===== src/rtl/core_pkg.sv =====
// Shared core constants and width helpers used by the fetch path.
package core_pkg;

    localparam logic [31:0] NOP_INSTR = 32'h0;
    localparam int          PC_STEP   = 4;

    function automatic int ptr_w(input int depth);
        return $clog2(depth);
    endfunction

    // Counter must represent the full value DEPTH, hence depth+1.
    function automatic int cnt_w(input int depth);
        return $clog2(depth + 1);
    endfunction

endpackage


===== src/rtl/fq_storage.sv =====
// Entry array for the fetch queue: one write port, asynchronous read, no reset.
module fq_storage #(
    parameter int DEPTH = 4,
    parameter int W     = 64,
    parameter int AW    = 2
) (
    input  logic          clk,
    input  logic          we,
    input  logic [AW-1:0] waddr,
    input  logic [W-1:0]  wdata,
    input  logic [AW-1:0] raddr,
    output logic [W-1:0]  rdata
);

    logic [W-1:0] mem [DEPTH];

    always_ff @(posedge clk) begin
        if (we) mem[waddr] <= wdata;
    end

    assign rdata = mem[raddr];

endmodule


===== src/rtl/fetch_queue.sv =====
// Instruction prefetch queue: owns the fetch PC, buffers {instr, pc+4} pairs
// for decode, and flushes to a single-cycle bubble on an ID-stage redirect.
module fetch_queue
    import core_pkg::*;
#(
    parameter int              XLEN     = 32,
    parameter int              DEPTH    = 4,
    parameter logic [XLEN-1:0] RESET_PC = '0
) (
    input  logic                         clk,
    input  logic                         rst,
    output logic [XLEN-1:0]              imem_addr,
    input  logic [XLEN-1:0]              imem_rd,
    input  logic                         redirect_valid,
    input  logic [XLEN-1:0]              redirect_pc,
    input  logic                         stall_D,
    output logic [XLEN-1:0]              instr_D,
    output logic [XLEN-1:0]              pc_plus4_D,
    output logic                         valid_D,
    output logic [$clog2(DEPTH+1)-1:0]   count,
    output logic                         full,
    output logic                         empty
);

    localparam int PTR_W = ptr_w(DEPTH);
    localparam int CNT_W = cnt_w(DEPTH);

    logic [XLEN-1:0]   pc_f;
    logic [XLEN-1:0]   pc_plus4_f;
    logic [PTR_W-1:0]  wr_ptr;
    logic [PTR_W-1:0]  rd_ptr;
    logic [2*XLEN-1:0] head;
    logic              redirect;
    logic              pop;
    logic              push;

    assign pc_plus4_f = pc_f + XLEN'(PC_STEP);
    assign imem_addr  = pc_f;

    assign full     = (count == CNT_W'(DEPTH));
    assign empty    = (count == '0);
    assign valid_D  = ~empty;
    assign redirect = redirect_valid & ~stall_D;
    assign pop      = valid_D & ~stall_D;
    // A full queue may still accept a fetch when the head leaves in the same cycle.
    assign push     = ~full | pop;

    fq_storage #(
        .DEPTH (DEPTH),
        .W     (2*XLEN),
        .AW    (PTR_W)
    ) u_storage (
        .clk   (clk),
        .we    (push & ~redirect),
        .waddr (wr_ptr),
        .wdata ({imem_rd, pc_plus4_f}),
        .raddr (rd_ptr),
        .rdata (head)
    );

    always_ff @(posedge clk or posedge rst) begin
        if (rst) begin
            pc_f   <= RESET_PC;
            wr_ptr <= '0;
            rd_ptr <= '0;
            count  <= '0;
        end else if (redirect) begin
            // Flush; the word currently on imem_rd belongs to the wrong path.
            pc_f   <= redirect_pc;
            wr_ptr <= '0;
            rd_ptr <= '0;
            count  <= '0;
        end else begin
            if (push) begin
                wr_ptr <= wr_ptr + PTR_W'(1);
                pc_f   <= pc_plus4_f;
            end
            if (pop) rd_ptr <= rd_ptr + PTR_W'(1);
            count <= count + CNT_W'(push) - CNT_W'(pop);
        end
    end

    assign instr_D    = valid_D ? head[2*XLEN-1:XLEN] : XLEN'(NOP_INSTR);
    assign pc_plus4_D = valid_D ? head[XLEN-1:0]      : '0;

endmodule


===== config.mk =====
export PLATFORM = ihp-sg13g2
export DESIGN_NAME = fetch_queue
export DESIGN_NICKNAME = d
export VERILOG_FILES = /design/src/rtl/core_pkg.sv /design/src/rtl/fq_storage.sv /design/src/rtl/fetch_queue.sv
export SDC_FILE = /design/constraint.sdc
export NUM_CORES = 1
export LEC_CHECK = 0
export BUFFER_PORTS_ARGS = -buffer_cell sg13g2_buf_1
export CAP_MARGIN = 25
export CORE_MARGIN = 20
export CORE_UTILIZATION = 45
export CTS_BUF_LIST = sg13g2_buf_4 sg13g2_buf_8
export DETAILED_ROUTE_END_ITERATION = 8
export PLACE_DENSITY = 0.71
export SYNTH_ARGS = -nofsm -noshare
export SYNTH_HDL_FRONTEND = slang
export SYNTH_HIERARCHICAL = 1
export SYNTH_SLANG_ARGS = --single-unit

===== constraint.sdc =====
create_clock -name clk -period 1.4 [get_ports clk]
set_clock_uncertainty 0.1 [all_clocks]
set_input_delay 0.07 -clock clk [delete_from_list [all_inputs] [get_ports clk]]
set_output_delay 0.07 -clock clk [all_outputs]
set_load 0.005 [all_outputs]

==> results of run 1 <==
## sequential cells by signal, summed over array words and instances (netlist names)
| signal | count |
|---|---|
| u_storage/mem | 256 |
| imem_addr | 32 |
| wr_ptr | 2 |
| rd_ptr | 2 |
| count | 3 |
## final timing paths
check / start / end / slack, ns / cells after the start
min reg2reg: u_storage/mem[3][9] / u_storage/mem[3][9] / 0.22 / 1
min: rst / imem_addr[29] / 0.11 / 2
max: imem_addr[2] / u_storage/mem[2][29] / -0.08 / 7
max in group asynchronous: rst / imem_addr[4] / 0.79 / 4
max reg2reg: imem_addr[2] / u_storage/mem[2][29] / -0.08 / 7
min in group clk: stall_D / imem_addr[26] / 0.11 / 5
## cell families (layout without fill, tap and decap cells)
family / count (synthesis) / after routing
AOI/OAI and AO/OA: 63 / 63
xor gates and xnor gates: 30 / 30
buffers and inverters: 91 / 543
DFF: 295 / 295
muxes: 325 / 325
other: 1 / 256
and+or+nand+nor: 203 / 203
## layout make-up
| cell class | instances | area (µm²) |
|---|---|---|
| Fill cell | 2760 | 23580 |
| Clock buffer | 49 | 1156 |
| Multi-Input combinational cell | 621 | 10380 |
| Tie cell | 256 | 1858 |
| Inverter | 20 | 121.6 |
| Clock inverter | 1 | 5.443 |
| Timing Repair Buffer | 473 | 5935 |
| Sequential cell | 295 | 14460 |
## placed cells by master (no fill, tap or decap), drive strengths merged, types with 8 or more instances in the layout
cell / synthesis / routed
a22oi: 19 / 19
and2: 8 / 8
buf: 71 / 457
dfrbpq: 295 / 295
dlygate4sd3: 0 / 65
inv: 20 / 21
mux2: 261 / 261
mux4: 64 / 64
nand2: 17 / 17
nand3: 38 / 38
nor2: 19 / 19
nor2b: 69 / 69
nor3: 10 / 10
o21ai: 32 / 32
tiehi: 1 / 256
xnor2: 27 / 27
## per-layer routing
metal	global-route usage	vias up	part of all wire	wire length, µm
Metal1	-	5150	-	-
Metal2	0.1919	4357	0.53	26770
Metal3	0.1344	127	0.46	22830
Metal4	0	2	0.011	556
Metal5	0	-	0.00010	5
## report_power, final
part	internal, µW	switching (µW)
Clock	2580	2080
Combinational	9180	5090
Sequential	16800	1360
Total	28600	8520
## repair_timing
action,CTS,global route
setup buffers,13,28
hold buffers,65,0
setup endpoints to repair,149,255
gates cloned,0,0
gates resized for setup,46,177
hold endpoints to repair,161,0
pin swaps,11,18
## stage by stage
step | instance area [µm²] | power [µW]
floorplan | 28200 | 26890
global placement | 30060 | 30100
detailed placement | 30060 | 30320
CTS | 32610 | 35410
global route | 33920 | 38760
finish | 33920 | 37100
==> metrics.md, run 1 <==
| Metric | Value |
|---|---|
| Tot GR Track Use | 0.08015 |
| PnR worst setup slack | -0.07717 ns |
| Power Dens Cells | 1094 mW/mm² |
| CP startpoint kind | flop |
| First-pass GRT wire length | 75.50 mm |
| GP Congestion | 0.5426 |
| Worst skew pair latency | 0.29 ns |
| Initial Util | 0.4573 |
| N_taps | 0 |
| Post-synthesis mux area share | 0.2731 |
| Static leakage | 1.764 µW |
| Hold crit path type | input pin to asynchronous set/reset pin |
| Layout cell share with drive strength beyond 1 | 0.1743 |
| Worst setup EP type | flop |
| Area contributors post-synth | dfrbpq_1 (55%), mux2_1 (18%), mux4_1 (9.3%) |
| CP top delay family | simple AND/OR/NAND/NOR gates |
| CTS root buffer | buf_8 |
| Fin crit share | 1.055 |
| Crit Path Category | flop to flop |
| Nets@finish | 1781 |
| Final Setup Violations | 53 |
| Post-synth top area cell | dfrbpq_1 |
| Main combinational cell family by area after synthesis | multiplexers |
| Crit path buf inv count | 1 |
| Vias in the first global route | 10650 |
| Synth Area per Inst | 26.09 µm² |
| Syn Inst Count | 1008 |
| Final core utilization | 0.5899 |
| Clock tree buffer depth | 3 |
| Slowest-stage cell, CP | or4_2 |
| Slew margin rel. | 0.8904 |
| Critical path's most frequent cell | nand3_1 |
| Status | complete, but fails checks |
| Slowest stage delay, CP | 0.32 ns |
| Die Footprint | 0.07937 mm² |
| Worst path arrival time | 1.54 ns |
| CP max FO | 4 |
| Via count | 9636 |
| Top_reg_cell synth | dfrbpq_1 |
| CTS H-tree depth | 3 |
| Total grt overflow | 0 |
| CP cell instances | nand3_1 -> buf_4 -> or4_2 -> nor2_2 -> nand3_1 -> xnor2_1 -> mux2_1 |
| Worst-Margin Slew | 0.2748 ns |
| Boundary Pins | 170 |
| WL/cell | 29.25 µm |
| Initial DRC count | 451 |
| Worst EP required | 1.46 ns |
| Synthesized flop and latch total | 295 |
| Place WS | -0.1726 ns |
| TritonRoute pass-1 iters | 4 |
| Area fraction in compound gates after synthesis | 0.02426 |
| Die W | 281.7 µm |
| Synth-to-Final Area Change | 29.00% |
| Most common cell in the netlist | dfrbpq_1 |
| Tmin final | 1.477 ns |
| Hold WS | 0.1081 ns |
| Simple-Gate Fraction of Synth Area | 0.07377 |
| Dpl cells | 1568 |
| Synth Warn # | 4 |
| CTS tree | built |
| Pin count of the biggest net entering global routing | 9 |
| Sequential cell area fraction in the yosys report | 0.5496 |
| Ant diodes | 0 |
| Syn Std Cell Area | 0.02629 mm² |
| Num CTS Buffers | 46 |
| Core area | 0.05750 mm² |
| Most common library cells after synthesis | dfrbpq_1 (295), mux2_1 (257), nor2b_1 (69) |
| Via density | 5.619 |
| CTS clk-pin slew, worst paths | 0.03 ns |
| Max-fanout violation count | 0 |
| Setup TNS Final | -1.472 ns |
| Slew Limit Fails | 0 |
| Clock sink count | 295 |
| Num rows | 63 |
| I/O Buffers | 169 |
| Post-synth top area share | 0.5496 |
| Fmax | 0.6770 GHz |
| HPWL after DPL | 37.59 mm |
| DRT antenna net count | 0 |
| Height of the die | 281.7 µm |
| Final Non-Filler Cells | 1715 |
| Max-Cap Viols | 0 |
| Yosys cell types | 36 |
| Unrepaired setup endpoints after global routing | yes |
| Final wirelength | 50.17 mm |
| Xor/xnor share of the synthesized area | 0.01656 |
| Maximum vdd drop | 22.09 mV |
| Count of final hold-check violations | 0 |
| Initial antenna violation count | 0 |
| Failing checks | setup timing |
| DR DRC count | 0 |
No activity file was read; power rests on OpenSTA's default activity.
==> run 2: changes to the inputs <==
RECOVER_POWER = 100   (was not set)
==> metrics.md, run 2 (same netlist as run 1, synthesis figures left out) <==
| Metric | Value |
|---|---|
| Status | complete, but fails checks |
| Failing checks | setup timing |
| Count of final hold-check violations | 0 |
| DR DRC count | 0 |
| CTS tree | built |
| Largest Register | u_storage/mem |
| Final Setup Violations | 107 |
| Total grt overflow | 0 |
| WL/cell | 29.24 µm |
| Fmax | 0.6755 GHz |
| Synth-to-Final Area Change | 28.35% |
| Crit Path Category | flop to flop |
| Setup TNS Final | -2.662 ns |
| Max-Cap Viols | 0 |
| Layout cell share with drive strength beyond 1 | 0.1627 |
| PnR worst setup slack | -0.08034 ns |
| Hold crit path type | input pin to asynchronous set/reset pin |
| Max reg flops | 256 |
| Height of the die | 281.7 µm |
| Tot GR Track Use | 0.08015 |
| Worst setup EP type | flop |
| N_taps | 0 |
| Slew margin rel. | 0.8902 |
| Vias in the first global route | 10650 |
| Maximum vdd drop | 22.14 mV |
| HPWL after DPL | 37.59 mm |
| Worst EP required | 1.46 ns |
| Final Non-Filler Cells | 1715 |
| CP startpoint kind | flop |
| Fin crit share | 1.057 |
| Commonest cells after routing, fill and taps aside | dfrbpq_1 (293), mux2_1 (257), tiehi (256) |
| Ant diodes | 0 |
| I/O Buffers | 169 |
| CP max FO | 4 |
| Initial antenna violation count | 0 |
| Pin count of the biggest net entering global routing | 9 |
| Via count | 9620 |
| Die W | 281.7 µm |
| CTS H-tree depth | 3 |
| Core area | 0.05750 mm² |
| DRT antenna net count | 0 |
| CTS clk-pin slew, worst paths | 0.03 ns |
| Max-fanout violation count | 0 |
| Slew Limit Fails | 0 |
| Via density | 5.609 |
| Power Dens Cells | 1095 mW/mm² |
| FF-to-FF setup slack | -0.08 ns |
| Die Footprint | 0.07937 mm² |
| Initial Util | 0.4573 |
| Static leakage | 1.768 µW |
| Unrepaired setup endpoints after global routing | yes |
| Clock sink count | 295 |
| Worst-Margin Slew | 0.2753 ns |
| Clock tree buffer depth | 3 |
| Final core utilization | 0.5870 |
| Dpl cells | 1568 |
| Num CTS Buffers | 46 |
| TritonRoute pass-1 iters | 4 |
| GP Congestion | 0.5426 |
| Worst path arrival time | 1.54 ns |
| Tmin final | 1.480 ns |
| Nets@finish | 1781 |
| Initial DRC count | 444 |
| Boundary Pins | 170 |
| Commonest non-fill, non-tap cell in the layout | dfrbpq_1 |
| CTS root buffer | buf_8 |
| Worst skew pair latency | 0.29 ns |
| Num rows | 63 |
| First-pass GRT wire length | 75.50 mm |
| Final wirelength | 50.15 mm |
| Hold WS | 0.08161 ns |
-- run 2: changes by cell type in the layout (fill, tap and decap cells not counted), moves of 2 or more --
cell,delta
buf_2,-3
buf_8,-8
dfrbpq_1,+4
buf_1,+13
buf_4,-2
dfrbpq_2,-4
-- run 2: worst paths after layout --
check | cells after the start | from | endpoint
hold / removal | 2 | rst | imem_addr[29]
setup reg to reg | 7 | imem_addr[2] | u_storage/mem[2][29]
max in group asynchronous | 4 | rst | imem_addr[4]
hold reg to reg | 1 | u_storage/mem[3][9] | u_storage/mem[3][9]
setup / recovery | 7 | imem_addr[2] | u_storage/mem[2][29]
min in group clk | 4 | stall_D | rd_ptr[1]
-- run 2: layout make-up --
cell class,instances,area [µm²]
Inverter,20,121.6
Timing Repair Buffer,473,5784
Sequential cell,295,14460
Tie cell,256,1858
Clock inverter,1,5.443
Fill cell,2783,23750
Clock buffer,49,1156
Multi-Input combinational cell,621,10370
-- run 2: repair_timing --
| action | CTS | global route |
|---|---|---|
| pin swaps | 11 | 18 |
| hold buffers | 65 | 0 |
| gates resized for setup | 46 | 177 |
| setup buffers | 13 | 28 |
| endpoints found under the hold margin | 161 | 0 |
| endpoints found under the setup margin | 149 | 255 |
-- run 2: layer usage --
layer / track usage / wire, µm / vias to the layer above
Metal1: - / - / 5150
Metal2: 0.1919 / 26710 / 4346
Metal3: 0.1344 / 22840 / 122
Metal4: 0 / 595 / 2
Metal5: 0 / 5 / -
-- run 2: critical path: stages, from the launching register on --
cell	delay, ns
dfrbpq_2	0.19
nand3_1	0.09
buf_4	0.10
or4_2	0.32
nor2_2	0.11
nand3_1	0.13
xnor2_1	0.17
mux2_1	0.14
-- run 2: power breakdown --
group	switching, µW	internal (µW)	total, µW
combinational	5070	9070	14100
clock	2080	2580	4670
sequential	1350	16800	18100
-- run 2: stage by stage --
stage / power [µW] / instance area (µm²) / setup slack, ns
2_1_floorplan: 26890 / 28200 / -0.08273
6_report: 36950 / 33750 / -0.08034
4_1_cts: 35410 / 32610 / -0.07816
5_1_grt: 38620 / 33750 / -0.1669
3_3_place_gp: 30100 / 30060 / -0.1588
3_5_place_dp: 30320 / 30060 / -0.1726
==> run 3: changes to the inputs <==
CTS_BUF_LIST = not set   (was sg13g2_buf_4 sg13g2_buf_8)
SYNTH_HIERARCHICAL = not set   (was 1)
==> metrics.md, run 3 <==
| Metric | Value |
|---|---|
| I/O Buffers | 169 |
| Die W | 280.0 µm |
| Tmin final | 1.437 ns |
| Post-synth top area cell | dfrbpq_1 |
| CTS H-tree depth | 3 |
| Tot GR Track Use | 0.08914 |
| Status | complete, but fails checks |
| Unrepaired setup endpoints after global routing | yes |
| Area contributors post-synth | dfrbpq_1 (56%), mux2_1 (11%), mux4_1 (9.4%) |
| N_taps | 0 |
| Via count | 10760 |
| Failing checks | setup timing |
| Reg2reg path depth | 8 |
| CTS clk-pin slew, worst paths | 0.03 ns |
| Comb power frac | 0.359 |
| Yosys cell types | 35 |
| First-pass GRT wire length | 81.96 mm |
| Max-fanout violation count | 0 |
| WL/cell | 29.42 µm |
| Num rows | 62 |
| Post-synth top area share | 0.5577 |
| Clk pwr share | 0.180 |
| Hold Path Depth | 3 |
| Final Setup Violations | 16 |
| Main combinational cell family by area after synthesis | multiplexers |
| Sequential cell area fraction in the yosys report | 0.5577 |
| Core area | 0.05613 mm² |
| Synth Warn # | 1 |
| Ant diodes | 0 |
| Fin crit share | 1.027 |
| Overall Power | 39340 µW |
| GP Congestion | 0.5571 |
| TritonRoute pass-1 iters | 4 |
| Worst-Margin Slew | 0.2772 ns |
| Post-synthesis mux area share | 0.2026 |
| Max reg flops | 256 |
| Vias in the first global route | 11470 |
| Place WS | -0.06968 ns |
| Synthesized flop and latch total | 295 |
| Worst skew pair latency | 0.31 ns |
| PnR worst setup slack | -0.03744 ns |
| Pin count of the biggest net entering global routing | 9 |
| Fmax | 0.6957 GHz |
| Height of the die | 280.0 µm |
| Boundary Pins | 170 |
| Total grt overflow | 0 |
| Largest Register | u_storage.mem |
| Slowest stage delay, CP | 0.19 ns |
| HPWL after DPL | 40.68 mm |
| Clock sink count | 295 |
| Maximum vdd drop | 19.89 mV |
| Hold crit path type | input pin to flop |
| Worst EP required | 1.48 ns |
| Simple-Gate Fraction of Synth Area | 0.1054 |
| Most common library cells after synthesis | dfrbpq_1 (295), mux2_1 (155), o21ai_1 (114) |
| Synth-to-Final Area Change | 34.88% |
| Dpl cells | 1714 |
| Final Non-Filler Cells | 1877 |
| DR DRC count | 0 |
| Crit Path Category | flop to flop |
| Die Footprint | 0.07838 mm² |
| Power Dens Cells | 1126 mW/mm² |
| Xor/xnor share of the synthesized area | 0.01736 |
| Fillers | 2620 |
| Synth Area per Inst | 22.05 µm² |
| GR Util Metal3 | 0.1454 |
| Psw | 9505 µW |
| Most Crowded Layer GR | Metal2 |
| Count of final hold-check violations | 0 |
| Multi-input gate area in the final layout | 0.01039 mm² |
| DRT antenna net count | 0 |
| Hold WS | 0.04408 ns |
| Max-Cap Viols | 0 |
| Most common cell in the netlist | dfrbpq_1 |
| GRT Metal2 Usage | 0.2171 |
| Area fraction in compound gates after synthesis | 0.06538 |
| Slew Limit Fails | 0 |
| Commonest non-fill, non-tap cell in the layout | dfrbpq_1 |
| Final core utilization | 0.6227 |
| Worst setup EP type | flop |
| Commonest cells after routing, fill and taps aside | dfrbpq_1 (281), tiehi (256), buf_1 (253) |
| Initial Util | 0.4616 |
| Sw Ratio | 0.2416 |
| CP top delay family | simple AND/OR/NAND/NOR gates |
| Crit path buf inv count | 3 |
| CP startpoint kind | flop |
| Slew margin rel. | 0.8894 |
| Top_reg_cell synth | dfrbpq_1 |
| Clock tree buffer depth | 3 |
| Seq pwr share | 0.461 |
| Internal Pwr Total | 29840 µW |
| Final wirelength | 55.23 mm |
| Initial antenna violation count | 0 |
| Via density | 5.734 |
| CTS root buffer | buf_8 |
| Metal4 GRT Util | 0.001099 |
| Crit. path cell count | 8 |
| CP cell instances | buf_8 -> nand4_1 -> buf_1 -> nor3_2 -> nand4_1 -> xnor2_1 -> buf_2 -> mux2_1 |
| Initial DRC count | 547 |
| FF+latch area | 0.01448 mm² |
| Worst path arrival time | 1.51 ns |
| Syn Std Cell Area | 0.02591 mm² |
| CTS tree | built |
| Critical path's most frequent cell | nand4_1 |
| Static leakage | 1.634 µW |
| Layout cell share with drive strength beyond 1 | 0.1721 |
| Num CTS Buffers | 46 |
| Slowest-stage cell, CP | dfrbpq_2 |
| CP max FO | 4 |
| Nets@finish | 1943 |
| Syn Inst Count | 1175 |
[run 3: what timing repair did]
| action | 4_1_cts | 5_1_grt |
|---|---|---|
| setup buffers | 17 | 31 |
| resized for setup | 83 | 157 |
| pin swaps | 15 | 54 |
| hold buffers | 66 | 0 |
| endpoints found under the hold margin | 164 | 0 |
| endpoints found under the setup margin | 163 | 286 |
[run 3: final cells by class]
class	instances	area share
clock inverters	1	0.0001557
inverters	24	0.003738
clock buffers	49	0.05798
repair buffers	511	0.1734
flip-flops and latches	295	0.4142
tie cells	256	0.05316
multi-input cells	741	0.2973
[run 3: worst paths after layout]
kind                                            from                   end  slack [ns]
worst min register to register  u_storage.mem[2][11]  u_storage.mem[2][11]        0.18
worst min-delay path                  redirect_valid         imem_addr[25]        0.04
max in group asynchronous                        rst         imem_addr[29]        0.29
worst max-delay path                    imem_addr[9]  u_storage.mem[2][20]       -0.04
worst max register to register          imem_addr[9]  u_storage.mem[2][20]       -0.04
min in group asynchronous                        rst         imem_addr[27]        0.31
[run 3: worst min-delay path: cells and delay by family]
family,cells,cell delay [ns]
AOI/OAI and AO/OA,1,0.17
buffers and inverters,1,0.12
and+or+nand+nor,1,0.05
[run 3: logic make-up after synthesis]
family	after synthesis
AOI/OAI and AO/OA	179
DFF	295
other	1
buffers and inverters	138
muxes	219
and+or+nand+nor	312
xor gates and xnor gates	31
[run 3: metal layers]
metal / wire [µm] / vias to the layer above
Metal1: - / 5614
Metal2: 29640 / 4961
Metal3: 24430 / 187
Metal4: 1157 / 0
Metal5: 0 / -
[run 3: per-stage QoR]
stage / setup TNS (ns) / cell area, µm²
floorplan: -0.1009 / 27800
global placement: -1.247 / 30180
detailed placement: -2.704 / 30180
CTS: -0.1729 / 33930
global route: -8.825 / 34950
finish: -0.2310 / 34950
[run 3: power groups by stage]
stage	Sequential [µW]	Clock [µW]	Combinational, µW
after floorplan	17700	0	8020
after global placement	18000	0	11700
after global routing	18400	7440	15200
after CTS	18100	7130	12900
final	18100	7080	14100
after detailed placement	18200	0	11900
